--- config.mk ---
export PLATFORM = ihp-sg13g2
export DESIGN_NAME = counter_updn
export DESIGN_NICKNAME = d
export VERILOG_FILES = /design/src/rtl/counter_updn.sv
export SDC_FILE = /design/constraint.sdc
export NUM_CORES = 1
export LEC_CHECK = 0
export BUFFER_PORTS_ARGS = -buffer_cell sg13g2_buf_2
export CORE_AREA = 25 25 88 91
export DETAILED_ROUTE_END_ITERATION = 10
export DIE_AREA = 0 0 113 116
export HOLD_SLACK_MARGIN = 0.05
export PLACE_DENSITY = 0.5
export SYNTH_ARGS = -nofsm -noshare
export SYNTH_HDL_FRONTEND = slang
export SYNTH_SLANG_ARGS = --single-unit
--- constraint.sdc ---
create_clock -name mclk -period 0.8 [get_ports mclk]
set_input_delay 0.16 -clock mclk [delete_from_list [all_inputs] [get_ports mclk]]
set_output_delay 0.16 -clock mclk [all_outputs]
set_load 0.01 [all_outputs]
--- src/rtl/counter_updn.sv ---
`default_nettype none
// counter_updn: up/down step counter driven by a synchronised, edge-detected start input,
// with load, saturate or modulo wrap, and range flags.  Rev 1.0
module counter_updn #(
  parameter int WIDTH  = 5,
  parameter int MAXVAL = 19,
  parameter int STEP   = 1,
  parameter int WRAP   = 0
) (
  input  logic             mclk,
  input  logic             reset,
  input  logic             start,
  input  logic             ud,
  input  logic             enable,
  input  logic             load,
  input  logic [WIDTH-1:0] load_val,
  output logic [WIDTH-1:0] state,
  output logic             at_max,
  output logic             at_min,
  output logic             wrapped
);

  // One extra bit of headroom so state+STEP and state+MAXVAL+1 never overflow.
  localparam logic [WIDTH:0] c_MAX  = (WIDTH+1)'(MAXVAL);
  localparam logic [WIDTH:0] c_STEP = (WIDTH+1)'(STEP);
  localparam logic [WIDTH:0] c_MOD  = (WIDTH+1)'(MAXVAL + 1);

  logic             r_sync1;
  logic             r_sync2;
  logic             r_dly;
  logic [WIDTH-1:0] r_state;
  logic             r_wrapped;

  logic             w_step;
  logic [WIDTH:0]   w_cur;
  logic [WIDTH:0]   w_up;
  logic [WIDTH:0]   w_sum;
  logic [WIDTH-1:0] w_next;
  logic             w_wrap;
  logic             w_unused;

  assign w_step   = r_sync2 & ~r_dly;
  assign w_cur    = {1'b0, r_state};
  assign w_up     = w_cur + c_STEP;
  assign w_unused = w_sum[WIDTH];

  always_comb begin
    w_sum  = '0;
    w_next = r_state;
    w_wrap = 1'b0;
    if (load) begin
      w_next = ({1'b0, load_val} > c_MAX) ? c_MAX[WIDTH-1:0] : load_val;
    end else if (w_step && enable) begin
      if (!ud) begin
        if (w_up > c_MAX) begin
          if (WRAP != 0) begin
            w_sum  = w_up - c_MOD;
            w_wrap = 1'b1;
          end else begin
            w_sum  = c_MAX;
          end
        end else begin
          w_sum = w_up;
        end
      end else begin
        if (w_cur >= c_STEP) begin
          w_sum = w_cur - c_STEP;
        end else if (WRAP != 0) begin
          w_sum  = w_cur + c_MOD - c_STEP;
          w_wrap = 1'b1;
        end else begin
          w_sum = '0;
        end
      end
      w_next = w_sum[WIDTH-1:0];
    end
  end

  // Clearing the synchroniser on reset both cancels a pending step and makes
  // a start held high through reset release look like a fresh rising edge.
  always_ff @(posedge mclk or negedge reset) begin
    if (!reset) begin
      r_sync1   <= 1'b0;
      r_sync2   <= 1'b0;
      r_dly     <= 1'b0;
      r_state   <= '0;
      r_wrapped <= 1'b0;
    end else begin
      r_sync1   <= start;
      r_sync2   <= r_sync1;
      r_dly     <= r_sync2;
      r_state   <= w_next;
      r_wrapped <= w_wrap;
    end
  end

  assign state   = r_state;
  assign wrapped = r_wrapped;
  assign at_max  = (r_state == c_MAX[WIDTH-1:0]);
  assign at_min  = (r_state == '0);

endmodule
`default_nettype wire

==> results of run 1 <==
## stage by stage
stage / cell area (sq um) / std cells / util [%] / hold slack (ns) / setup TNS (ns)
2_1_floorplan: 1140 / 80 / - / 0.184 / 0
3_3_place_gp: 1460 / 119 / 36.3 / 0.185 / -0.300
3_5_place_dp: 1460 / 119 / 36.3 / 0.187 / -0.313
4_1_cts: 1640 / 135 / 40.9 / 0.0901 / -0.602
5_1_grt: 1740 / 138 / 43.3 / 0.0756 / -1.27
6_report: 1740 / 138 / 43.3 / 0.0899 / -0.722
## how the worst max path moves through the flow
| stage | to | cells after the start | start | slack (ns) |
|---|---|---|---|---|
| final | state[4]$_DFFE_PN0P_ | 5 | state[1]$_DFFE_PN0P_ | -0.13 |
| after global routing | state[1]$_DFFE_PN0P_ | 5 | state[1]$_DFFE_PN0P_ | -0.19 |
| after CTS | state[4]$_DFFE_PN0P_ | 5 | state[1]$_DFFE_PN0P_ | -0.11 |
| after detailed placement | state[1]$_DFFE_PN0P_ | 5 | state[1]$_DFFE_PN0P_ | -0.09 |
| after global placement | state[1]$_DFFE_PN0P_ | 6 | ud | -0.09 |
| after floorplan | state[4]$_DFFE_PN0P_ | 4 | state[3]$_DFFE_PN0P_ | 0.009 |
## state kept, by name, summed over array words and instances, names as in the netlist
| signal | cells |
|---|---|
| r_sync2 | 1 |
| r_dly | 1 |
| state | 5 |
| r_sync1 | 1 |
## synth_stat cells (2+ instances only)
| master | n |
|---|---|
| sg13g2_nor2b_1 | 5 |
| sg13g2_a21oi_1 | 10 |
| sg13g2_a221oi_1 | 4 |
| sg13g2_o21ai_1 | 6 |
| sg13g2_dfrbpq_1 | 8 |
| sg13g2_inv_1 | 4 |
| sg13g2_nor2_1 | 7 |
| sg13g2_nand3b_1 | 2 |
| sg13g2_buf_8 | 2 |
| sg13g2_or2_1 | 2 |
| sg13g2_nor3_1 | 5 |
| sg13g2_nand2_1 | 4 |
| sg13g2_nand2b_1 | 3 |
| sg13g2_buf_4 | 3 |
## placed cells by master (no fill, tap or decap), drive strengths merged, types with 2 or more instances in the layout
master,Yosys,final
a221oi,4,4
nand2,4,4
nand2b,4,4
inv,4,4
buf,6,64
dfrbpq,8,8
nand3b,2,2
or3,2,2
a21oi,10,10
nor2,7,7
or2,3,3
nor2b,5,5
nor3,5,5
o21ai,6,6
## layer usage
metal,routed length (um),up-vias
Metal1,-,403
Metal2,1690,326
Metal3,1350,6
Metal4,15,0
Metal5,0,-
## cell type report
| class | instances | area (sq um) | area share [%] |
|---|---|---|---|
| Clock buffer | 4 | 34.5 | 1.98 |
| Inverter | 4 | 21.8 | 1.25 |
| Timing Repair Buffer | 60 | 602 | 34.7 |
| Tie cell | 1 | 7.26 | 0.418 |
| Sequential cell | 8 | 401 | 23.1 |
| Multi-Input combinational cell | 61 | 671 | 38.6 |
## worst max-delay path, cell delays in order (launching register included)
cell and delay (ns):
sg13g2_dfrbpq_2 0.23, sg13g2_or3_1 0.18, sg13g2_buf_2 0.10, sg13g2_or3_2 0.18, sg13g2_o21ai_1 0.06, sg13g2_o21ai_1 0.08
## cell families (layout without fill, tap and decap cells)
kind of cell	Yosys count	count (layout)	share of synthesized area, %
other	1	1	0.641
AO/OA/AOI/OAI	22	22	20.0
AND/OR/NAND/NOR	39	39	34.1
flip-flops	8	8	34.6
buffers and inverters	10	68	10.6
## power groups by stage
stage	clock network [mW]	registers, mW	logic [mW]
after detailed placement	0	0.614	0.298
final	0.182	0.606	0.404
after CTS	0.179	0.606	0.359
after global placement	0	0.614	0.295
after global routing	0.204	0.611	0.441
after floorplan	0	0.613	0.157
## what timing repair did
| item | CTS | global route |
|---|---|---|
| cloned | 0 | 0 |
| pin swaps | 9 | 8 |
| endpoints found under the setup margin | 10 | 10 |
| hold buffers | 0 | 0 |
| setup buffers | 12 | 4 |
| gates resized for setup | 7 | 12 |
==> out/results.txt, run 1 <==
TritonCTS built the clock tree. Among all flip-flop cells after synthesis, the most frequent one is sg13g2_dfrbpq_1. The area of the mapped netlist came out at 1130 sq um. Measured against its own limit, the worst slew margin works out to 93.3%.

The largest fanout on the critical path was 7; the area growth from synthesis to layout was 53.5%. Summed over all nets, the switching power comes to 0.302 mW. The fraction of the cycle the final worst path needs was 116%; the count of unique library cells instantiated by Yosys was 29. The congestion estimate from routability-driven global placement came to 0.483. Derived from the worst setup path, the maximum achievable clock frequency is 1.08 GHz. The logs give 0 for the residual overflow from global routing and 0.98 ns for the data arrival time of the critical path. Measured along the y axis, the die boundary spans 116 um. The reported leakage power came out at 152 nW. Worst reg-to-reg path cell count: 5. The clock network accounts for 15.3% of the total power.

The number of hold violations in the final report was 0. The share of the Yosys chip area taken by registers is 34.6%. Net switching is 25.3% of the power. The port buffer count was 17.

After clock tree synthesis, the clock-pin slew on the worst setup and hold paths is 0.06 ns. The cell depth of the worst hold path came out at 1. STA classifies the critical path startpoint as a register. The average vias per placed instance was 5.33; the width of the die was 113 um. The logs give 8.79% for the Metal2 usage in global routing and 735 for the number of vias in the routed layout. The run gives 0 as the max capacitance violation total. For the finished layout, the period the worst path requires is 0.930 ns. Setup violations remaining at the end of the flow were counted as 9. The full die area was 13100 sq um; the worst-case clock buffer depth was 2. The clock drives 8 sinks.

The launch instance of the worst register-to-register path is state[1]$_DFFE_PN0P_. The number of nets handed over by synthesis was 91. The max-fanout violation count is 0, and the total of flip-flops plus latches after synthesis is 8. The final worst clock skew was 0.00420 ns; the global-route usage over all layers was 3.33%. Before CTS, the worst setup slack after placement is -0.0861 ns. The count of nets left with antenna violations once routing finished came out at 0.

Path type of the worst min-delay path: input pin to register. 19 I/O pins were placed. The run gives -0.130 ns as the slack of the critical path. Combinational logic is responsible for 33.9% of the overall power.

The initial antenna violation count is 0, and the routed wire length per instance is 22.1 um. The number of antenna diodes in the final layout is 0. The maximum level of the CTS H-tree came out at 1. The power density over cell area was 686 nW/um^2; the slew at the pin closest to its max-slew limit was 0.168 ns. The average size of a mapped cell came out at 14.2 sq um. The number of violations reported at the end of detailed-routing iteration 0 was 45. After filler insertion, the fill cell instance count of the layout stands at 263. The final max-slew violation count came out at 0. Metal4 track utilization from global routing: 0%. The checks that failed: negative setup slack. The via count of the first global-routing pass was 810; the well-tap cell count was 0. In the synthesized netlist, the number of instances is 80.

Setup slack on the worst reg-to-reg path comes out at -0.13 ns. Registers are responsible for 50.8% of the overall power. Setup repair after global routing could not meet its margin everywhere. The startpoint-to-endpoint class of the critical path is register to register. Once the floorplan was initialized, standard cells occupied 28.2% of the core. The number of clock buffers added by TritonCTS is 3. The flow ran to the end, but the final reports show violations. The total number of placement rows came out at 17. The worst setup path is captured at a register. The logs give 1 for the warning count from the yosys run and 9.57 mV for the worst voltage drop across the vdd grid. The path with the worst hold slack has its endpoint at r_sync1$_DFF_PN0_.

The tools report the net total in the final layout as 150. Before antenna repair, the detailed router went through 4 iterations. Entering global routing, the biggest net connects 9 pins. Fraction of final layout cells with drive strength greater than 1: 39.1%. Summed over all nets, the half-perimeter wirelength after detailed placement is 2.27 mm. The post-synthesis cell type with the largest combined area is sg13g2_dfrbpq_1. The clock reaches the later pin of the worst-skew pair after 0.16 ns. The layer flagged by global routing as most heavily used is Metal2. The tools report the total wire length as 3.05 mm.

By area the synthesized netlist is led by sg13g2_dfrbpq_1 35%, sg13g2_a21oi_1 8.0%, sg13g2_a221oi_1 5.1%. The share of synthesized area in the top cell type comes to 34.6%. Overall power: 1.19 mW. After detailed routing, the number of remaining DRC violations is 0. The internal power of the cells totals 0.890 mW.

The worst hold path begins at start. The tools report the required time of the worst setup path as 0.85 ns. The worst register-to-register path ends at state[4]$_DFFE_PN0P_.

The first global-routing pass estimated 4.91 mm of wire. The core region is 4010 sq um. The Metal3 usage in global routing came out at 4.93%. The root buffer cell was sg13g2_buf_2.
(Power assumes the default switching activity.)
==> run 2: changes to the inputs <==
ABC_AREA = 1   (was default)
ABC_CLOCK_PERIOD_IN_PS = 800   (was default)
PLACE_DENSITY = 0.46   (was 0.5)
==> run 2 against run 1 <==
Against the previous run:
- the flow still finishes with violations (negative setup slack)
- area after synthesis fell by 12%
- cell area shrank 18%
- utilization decreased by 8.0 points
- cell count down 9.4%
- sequential share of layout area up 5.2 points
- non-clock buffer count is 19 lower
- via count down 17%
- sequential power up 2%
- worst setup slack improved by 0.017 ns
- clock skew up 0.0022 ns
- routed wire length down 17%
- highest routed layer unchanged
==> out/results.txt, run 2 <==
The startpoint class of the critical path is a register (unchanged). The tools report the net total in the final layout as 137 (was 150). The worst-case clock buffer depth is 2 (unchanged), and the average vias per placed instance is 4.88 (was 5.33).

Clock transition at the register clock pins on the worst setup and hold paths after CTS: 0.06 ns (about the same). The logs give 17 (unchanged) for the total number of placement rows and 1290 sq um (was 1460 sq um) for the total cell area at the placement stage. The tools report the total wire length as 2.52 mm (was 3.05 mm).

The final max-slew violation count was 0 (unchanged). Post-synthesis cell type with the largest combined area: sg13g2_dfrbpq_1 (unchanged). The most common cell after layout, fill and taps aside was sg13g2_buf_2 (was sg13g2_buf_1). The clock latency on the worst-skew pair was 0.16 ns (about the same); the data arrival time of the critical path was 0.75 ns (was 0.98 ns). The core outline area was 4010 sq um (unchanged). Top post-synthesis cells by count: 23 x sg13g2_nand2_1, 9 x sg13g2_a21oi_1, 9 x sg13g2_inv_1 (was 10 x sg13g2_a21oi_1, 8 x sg13g2_dfrbpq_1, 7 x sg13g2_nor2_1). The count of unique library cells instantiated by Yosys was 20 (was 29). The tools report the nature of the critical path endpoint as an output pin (was a register).

The I/O pin count is 19 (unchanged), and the full die area is 13100 sq um (unchanged). The most used flip-flop cell after synthesis was sg13g2_dfrbpq_1 (unchanged). Setup repair after global routing could not meet its margin everywhere. For the first-pass iteration count of the detailed router, the log shows 4 (unchanged). Most frequent cell after synthesis: sg13g2_nand2_1 (was sg13g2_a21oi_1). The tools report the via count of the first global-routing pass as 651 (was 810). The root buffer cell was sg13g2_buf_2 (unchanged).

The reported leakage power came out at 166 nW (was 152 nW). The width of the die is 113 um (unchanged). Total of flip-flops plus latches after synthesis: 8 (unchanged). The area of the mapped netlist was 996 sq um (was 1130 sq um); the largest fanout on the critical path was 3 (was 7). The power density over cell area is 852 nW/um^2 (was 686 nW/um^2). Failing checks: negative setup slack (unchanged). Slack of the critical path: -0.113 ns (was -0.130 ns). The total clock buffers created by CTS is 3 (unchanged). The tools report the initial antenna violation count as 0 (unchanged). The number of flip-flops under the largest register name is 5 (unchanged), and the residual antenna-violating net count after detailed routing is 0 (unchanged).

The detailed placement HPWL was 2.08 mm (was 2.27 mm); the well-tap cell count was 0 (unchanged). The slew at the pin closest to its max-slew limit was 0.125 ns (was 0.168 ns). The number of violations reported at the end of detailed-routing iteration 0 came out at 34 (was 45). Height of the die: 116 um (unchanged).

The overall power was 1.21 mW (was 1.19 mW); the residual overflow from global routing was 0 (unchanged). For the final-report setup violation count, the log shows 7 (was 9). The run gives 0 (unchanged) as the number of hold buffers added after CTS. Number of sinks on the clock net: 8 (unchanged). The area share of the largest cell type after synthesis is 39.3% (was 34.6%), and the fraction of final layout cells with drive strength greater than 1 is 32.8% (was 39.1%). The logs give 1.09 GHz (was 1.08 GHz) for the timing-limited maximum frequency and 610 (was 735) for the number of vias in the routed layout.

The warning count from the yosys run came out at 1 (unchanged). The run gives 0 (unchanged) as the remaining routing DRC violations. The run finished, with violations left.

The max capacitance violation total was 0 (unchanged). TritonCTS built the clock tree. Final estimated routing congestion in global placement: 0.470 (was 0.483). The worst max-slew margin expressed relative to the limit came out at 95.0% (was 93.3%). The cell count after synthesis is 81 (was 80), and the port buffer count is 17 (unchanged).

The worst reg-to-reg setup slack was -0.10 ns (was -0.13 ns). The fraction of the cycle the final worst path needs is 114% (was 116%). The global-route usage over all layers was 2.88% (was 3.33%). Most frequent cells in the layout: 23 x sg13g2_buf_2, 21 x sg13g2_nand2_1, 20 x sg13g2_buf_1 (was 29 x sg13g2_buf_1, 25 x sg13g2_buf_2, 8 x sg13g2_a21oi_1). The average size of a mapped cell works out to 12.3 sq um (was 14.2 sq um). The required time of the worst setup path came out at 0.64 ns (was 0.85 ns). The run gives 1420 sq um (was 1740 sq um) as the area of all placed cells without fillers.

Final worst clock skew: 0.00640 ns (was 0.00420 ns). The routed wire length per instance was 20.2 um (was 22.1 um). Maximum level of the CTS H-tree: 1 (unchanged).

The max-fanout violation count came out at 0 (unchanged). Startpoint-to-endpoint class of the critical path: register to output pin (was register to register). Path type of the worst min-delay path: input pin to register (unchanged). The worst voltage drop across the vdd grid is 4.44 mV (was 9.57 mV), and the number of hold violations in the final report is 0 (unchanged).

The area growth from synthesis to layout came out at 42.4% (was 53.5%). The post-synthesis net count was 92 (was 91); the antenna diode count was 0 (unchanged). The final critical delay including setup and external delays works out to 0.913 ns (was 0.930 ns). Area contributors post-synth: sg13g2_dfrbpq_1 39%, sg13g2_nand2_1 17%, sg13g2_a21oi_1 8.2% (was sg13g2_dfrbpq_1 35%, sg13g2_a21oi_1 8.0%, sg13g2_a221oi_1 5.1%).

The logs give 24.8% (was 28.2%) for the effective utilization at floorplan and 4.08 mm (was 4.91 mm) for the first-pass GRT wire length. The pin count of the biggest net entering global routing was 9 (unchanged). For the share of synthesized area occupied by flip-flops and latches, the log shows 39.3% (was 34.6%).
[run 2: changes by cell type after synthesis, moves of 3 or more]
cell / before / now
sg13g2_nand2_1: 4 / 23
sg13g2_inv_1: 4 / 9
sg13g2_a221oi_1: 4 / 0
sg13g2_buf_4: 3 / 0
sg13g2_nor2_2: 0 / 3
sg13g2_nor2b_1: 5 / 2
sg13g2_nor3_1: 5 / 2
[run 2: cell type report]
| cell class | count | area, sq um |
|---|---|---|
| inverters | 10 | 59.9 |
| flip-flops and latches | 8 | 401 |
| multi-input cells | 61 | 559 |
| tie cells | 1 | 7.26 |
| clock buffers | 4 | 34.5 |
| fillers | 284 | 2590 |
| repair buffers | 41 | 357 |
[run 2: cell families (layout without fill, tap and decap cells)]
kind of cell,Yosys count,in the layout,share of synthesized area [%]
and+or+nand+nor,45,45,37.0
AOI/OAI and AO/OA,14,14,13.3
buffers and inverters,11,55,6.74
DFF,8,8,39.3
xor gates and xnor gates,2,2,2.91
other,1,1,0.729
[run 2: metrics by stage]
stage                     worst slack [ns]  cells  hold slack (ns)  TNS (ns)  utilization [%]
after floorplan                   -0.00423     81            0.184  -0.00423                -
after global placement             -0.0850    116            0.187    -0.193             32.3
after detailed placement           -0.0601    116            0.189    -0.162             32.3
after CTS                           -0.106    124           0.0795    -0.645             35.0
after global routing                -0.190    125           0.0732     -1.17             35.4
final                               -0.113    125           0.0877    -0.659             35.4
[run 2: critical path, cell delays in order, from the launching register on]
cell	delay (ns)
sg13g2_dfrbpq_2	0.21
sg13g2_nand2_2	0.08
sg13g2_buf_1	0.09
sg13g2_nor4_2	0.09
sg13g2_buf_2	0.12
[run 2: power by group]
part           internal [mW]  switching, mW
clock                 0.0884         0.0985
combinational          0.190          0.210
sequential             0.596         0.0249
[run 2: layer usage]
metal	vias to the layer above	track usage, %	wire length, um
Metal1	352	-	-
Metal2	254	7.59	1490
Metal3	4	4.26	1020
Metal4	0	0	7
Metal5	-	0	0
[run 2: final timing paths]
path / depth (start not counted) / end / start
worst max-delay path: 4 / at_max / state[1]$_DFFE_PN0P_
worst min register to register: 0 / r_sync2$_DFF_PN0_ / r_sync1$_DFF_PN0_
worst max register to register: 8 / state[2]$_DFFE_PN0P_ / state[1]$_DFFE_PN0P_
min in group asynchronous: 1 / state[0]$_DFFE_PN0P_ / reset
worst min-delay path: 1 / r_sync1$_DFF_PN0_ / start
max in group asynchronous: 1 / state[4]$_DFFE_PN0P_ / reset
[run 2: repair_timing]
action,in CTS,in global routing
hold endpoints to repair,0,0
setup buffers,4,1
endpoints found under the setup margin,7,7
gates resized for setup,8,3
pin swaps,4,2
==> run 3: changes to the inputs <==
BUFFER_PORTS_ARGS = -buffer_cell sg13g2_buf_4   (was -buffer_cell sg13g2_buf_2)
==> run 3 against run 2 <==
Against the previous run:
- the run still ends with negative setup slack unresolved
- worst setup slack got worse by 0.010 ns
- clock skew decreased by 0.0042 ns
- cell area increased by 15%
- critical path type unchanged
==> out/results.txt, run 3 (same netlist as run 2, synthesis figures left out) <==
The worst reg-to-reg setup slack was -0.12 ns (was -0.10 ns); the port buffer count was 17 (unchanged). The global-route usage over all layers came out at 3.09% (was 2.88%). Final estimated routing congestion in global placement: 0.467 (was 0.470). Root buffer cell: sg13g2_buf_2 (unchanged).

The residual antenna-violating net count after detailed routing is 0 (unchanged). The total cell area at the placement stage came out at 1420 sq um (was 1290 sq um). For the timing-limited maximum frequency, the log shows 1.08 GHz (was 1.09 GHz). End of the critical path: at_min (was at_max). The core outline area was 4010 sq um (unchanged); the full die area was 13100 sq um (unchanged). The area of all placed cells without fillers is 1630 sq um (was 1420 sq um), and the fraction of the cycle the final worst path needs is 115% (was 114%). Startpoint of the worst setup timing path: state[1]$_DFFE_PN0P_ (unchanged). The flow ran to the end, but the final reports show violations. The height of the die was 116 um (unchanged); the slack of the critical path was -0.124 ns (was -0.113 ns). The run gives 2.73 mm (was 2.52 mm) as the total wire length. The worst max-slew margin expressed relative to the limit is 95.2% (was 95.0%), and the area growth from synthesis to layout is 63.6% (was 42.4%). Path type of the worst min-delay path: input pin to register (unchanged). Most frequent cells in the layout: 22 x sg13g2_buf_1, 20 x sg13g2_nand2_1, 15 x sg13g2_buf_4 (was 23 x sg13g2_buf_2, 21 x sg13g2_nand2_1, 20 x sg13g2_buf_1).

The logs give 0 (unchanged) for the initial antenna violation count and 3 (unchanged) for the total clock buffers created by CTS. For the residual overflow from global routing, the log shows 0 (unchanged). The maximum level of the CTS H-tree is 1 (unchanged). The antenna diode count is 0 (unchanged), and the worst-case clock buffer depth is 2 (unchanged). For the first-pass GRT wire length, the log shows 4.33 mm (was 4.08 mm). The worst reg-to-reg path cell count works out to 8 (unchanged). The logs give 70 (was 34) for the number of violations reported at the end of detailed-routing iteration 0 and 24.8% (unchanged) for the effective utilization at floorplan. The logs give 4 (unchanged) for the first-pass iteration count of the detailed router and 143 (was 137) for the net total in the final layout.

The routed wire length per instance was 20.8 um (was 20.2 um). The total number of placement rows was 17 (unchanged). TritonCTS built the clock tree. Most common cell after layout, fill and taps aside: sg13g2_buf_1 (was sg13g2_buf_2). The via count of the first global-routing pass was 687 (was 651). The tools report the launch instance of the worst register-to-register path as state[1]$_DFFE_PN0P_ (unchanged). The final-report setup violation count is 7 (unchanged).

The startpoint class of the critical path is a register (unchanged). The width of the die was 113 um (unchanged). For the detailed placement HPWL, the log shows 2.18 mm (was 2.08 mm). The final worst clock skew is 0.00224 ns (was 0.00640 ns), and the slew at the pin closest to its max-slew limit is 0.121 ns (was 0.125 ns). The tools report the number of hold buffers added after CTS as 0 (unchanged). Setup repair after global routing could not meet its margin everywhere.

The tools report the clock latency on the worst-skew pair as 0.16 ns (about the same). The number of sinks on the clock net is 8 (unchanged), and the clock transition at the register clock pins on the worst setup and hold paths after CTS is 0.06 ns (about the same). The tightest hold margin is 0.0802 ns (was 0.0877 ns). The startpoint-to-endpoint class of the critical path is register to output pin (unchanged). The average vias per placed instance works out to 4.67 (was 4.88).

The fraction of final layout cells with drive strength greater than 1 was 35.9% (was 32.8%); the post-route core utilization was 40.6% (was 35.4%). The remaining routing DRC violations came out at 0 (unchanged). The number of vias in the routed layout is 612 (was 610). The tools report the max-fanout violation count as 0 (unchanged). The logs give 0.64 ns (about the same) for the required time of the worst setup path and 1.32 mW (was 1.21 mW) for the overall power. For the final max-slew violation count, the log shows 0 (unchanged). The largest fanout on the critical path came out at 3 (unchanged).

The logs give -0.634 ns (was -0.659 ns) for the final setup TNS and 0.76 ns (was 0.75 ns) for the data arrival time of the critical path. Number of flip-flops under the largest register name: 5 (unchanged). The tools report the nature of the critical path endpoint as an output pin (unchanged).

The power density over cell area came out at 812 nW/um^2 (was 852 nW/um^2). For the reported leakage power, the log shows 158 nW (was 166 nW). The pin count of the biggest net entering global routing was 9 (unchanged). The tools report the capture instance of the worst register-to-register path as state[2]$_DFFE_PN0P_ (unchanged). The number of hold violations in the final report is 0 (unchanged).

The I/O pin count is 19 (unchanged). Max capacitance violation total: 0 (unchanged). The run gives 0 (unchanged) as the well-tap cell count. Failing checks: negative setup slack (unchanged).

The run gives 4.39 mV (was 4.44 mV) as the worst voltage drop across the vdd grid. The final critical delay including setup and external delays came out at 0.924 ns (was 0.913 ns).
==> run 3: cell types whose count changed in the layout (fill, tap and decap cells not counted), sizes merged <==
cell	before	now
buf	45	51
==> run 3: layout make-up <==
cell class / count / area (sq um)
Fill cell: 265 / 2380
Multi-Input combinational cell: 61 / 570
Timing Repair Buffer: 47 / 557
Sequential cell: 8 / 399
Inverter: 10 / 61.7
Clock buffer: 4 / 34.5
Tie cell: 1 / 7.26
==> run 3: repair_timing <==
item / in CTS / in global routing
setup buffers: 7 / 0
resized for setup: 9 / 9
cloned: 0 / 0
setup endpoints to repair: 8 / 10
pin swaps: 6 / 2
hold endpoints to repair: 0 / 0
==> run 3: worst min path at each step <==
stage	start	slack, ns	cells after the start	endpoint
after floorplan	r_sync1$_DFF_PN0_	0.18	0	r_sync2$_DFF_PN0_
after global placement	r_sync1$_DFF_PN0_	0.19	0	r_sync2$_DFF_PN0_
after detailed placement	r_sync1$_DFF_PN0_	0.19	0	r_sync2$_DFF_PN0_
after CTS	start	0.08	1	r_sync1$_DFF_PN0_
after global routing	start	0.07	1	r_sync1$_DFF_PN0_
final	start	0.08	1	r_sync1$_DFF_PN0_
==> run 3: worst max-delay path, stage by stage (launching register included) <==
cell and delay, ns:
sg13g2_dfrbpq_2 0.20, sg13g2_nor2_2 0.08, sg13g2_buf_2 0.09, sg13g2_nand2_2 0.06, sg13g2_nor2_2 0.09, sg13g2_buf_8 0.09
==> run 3: report_power, final <==
group | switching [mW] | internal [mW]
registers | 0.0254 | 0.594
logic | 0.232 | 0.284
clock network | 0.0991 | 0.0884
total | 0.357 | 0.967
==> run 3: metal layers <==
layer	vias to the layer above	wire length, um	GRT usage [%]
Metal3	9	1080	4.68
Metal5	-	0	0
Metal2	240	1610	8.02
Metal4	0	39	0
Metal1	363	-	-
==> run 3: through the flow <==
step,worst slack [ns],std cells
finish,-0.124,131
global route,-0.199,131
CTS,-0.131,132
detailed placement,-0.103,121
global placement,-0.119,121
floorplan,-0.00423,81
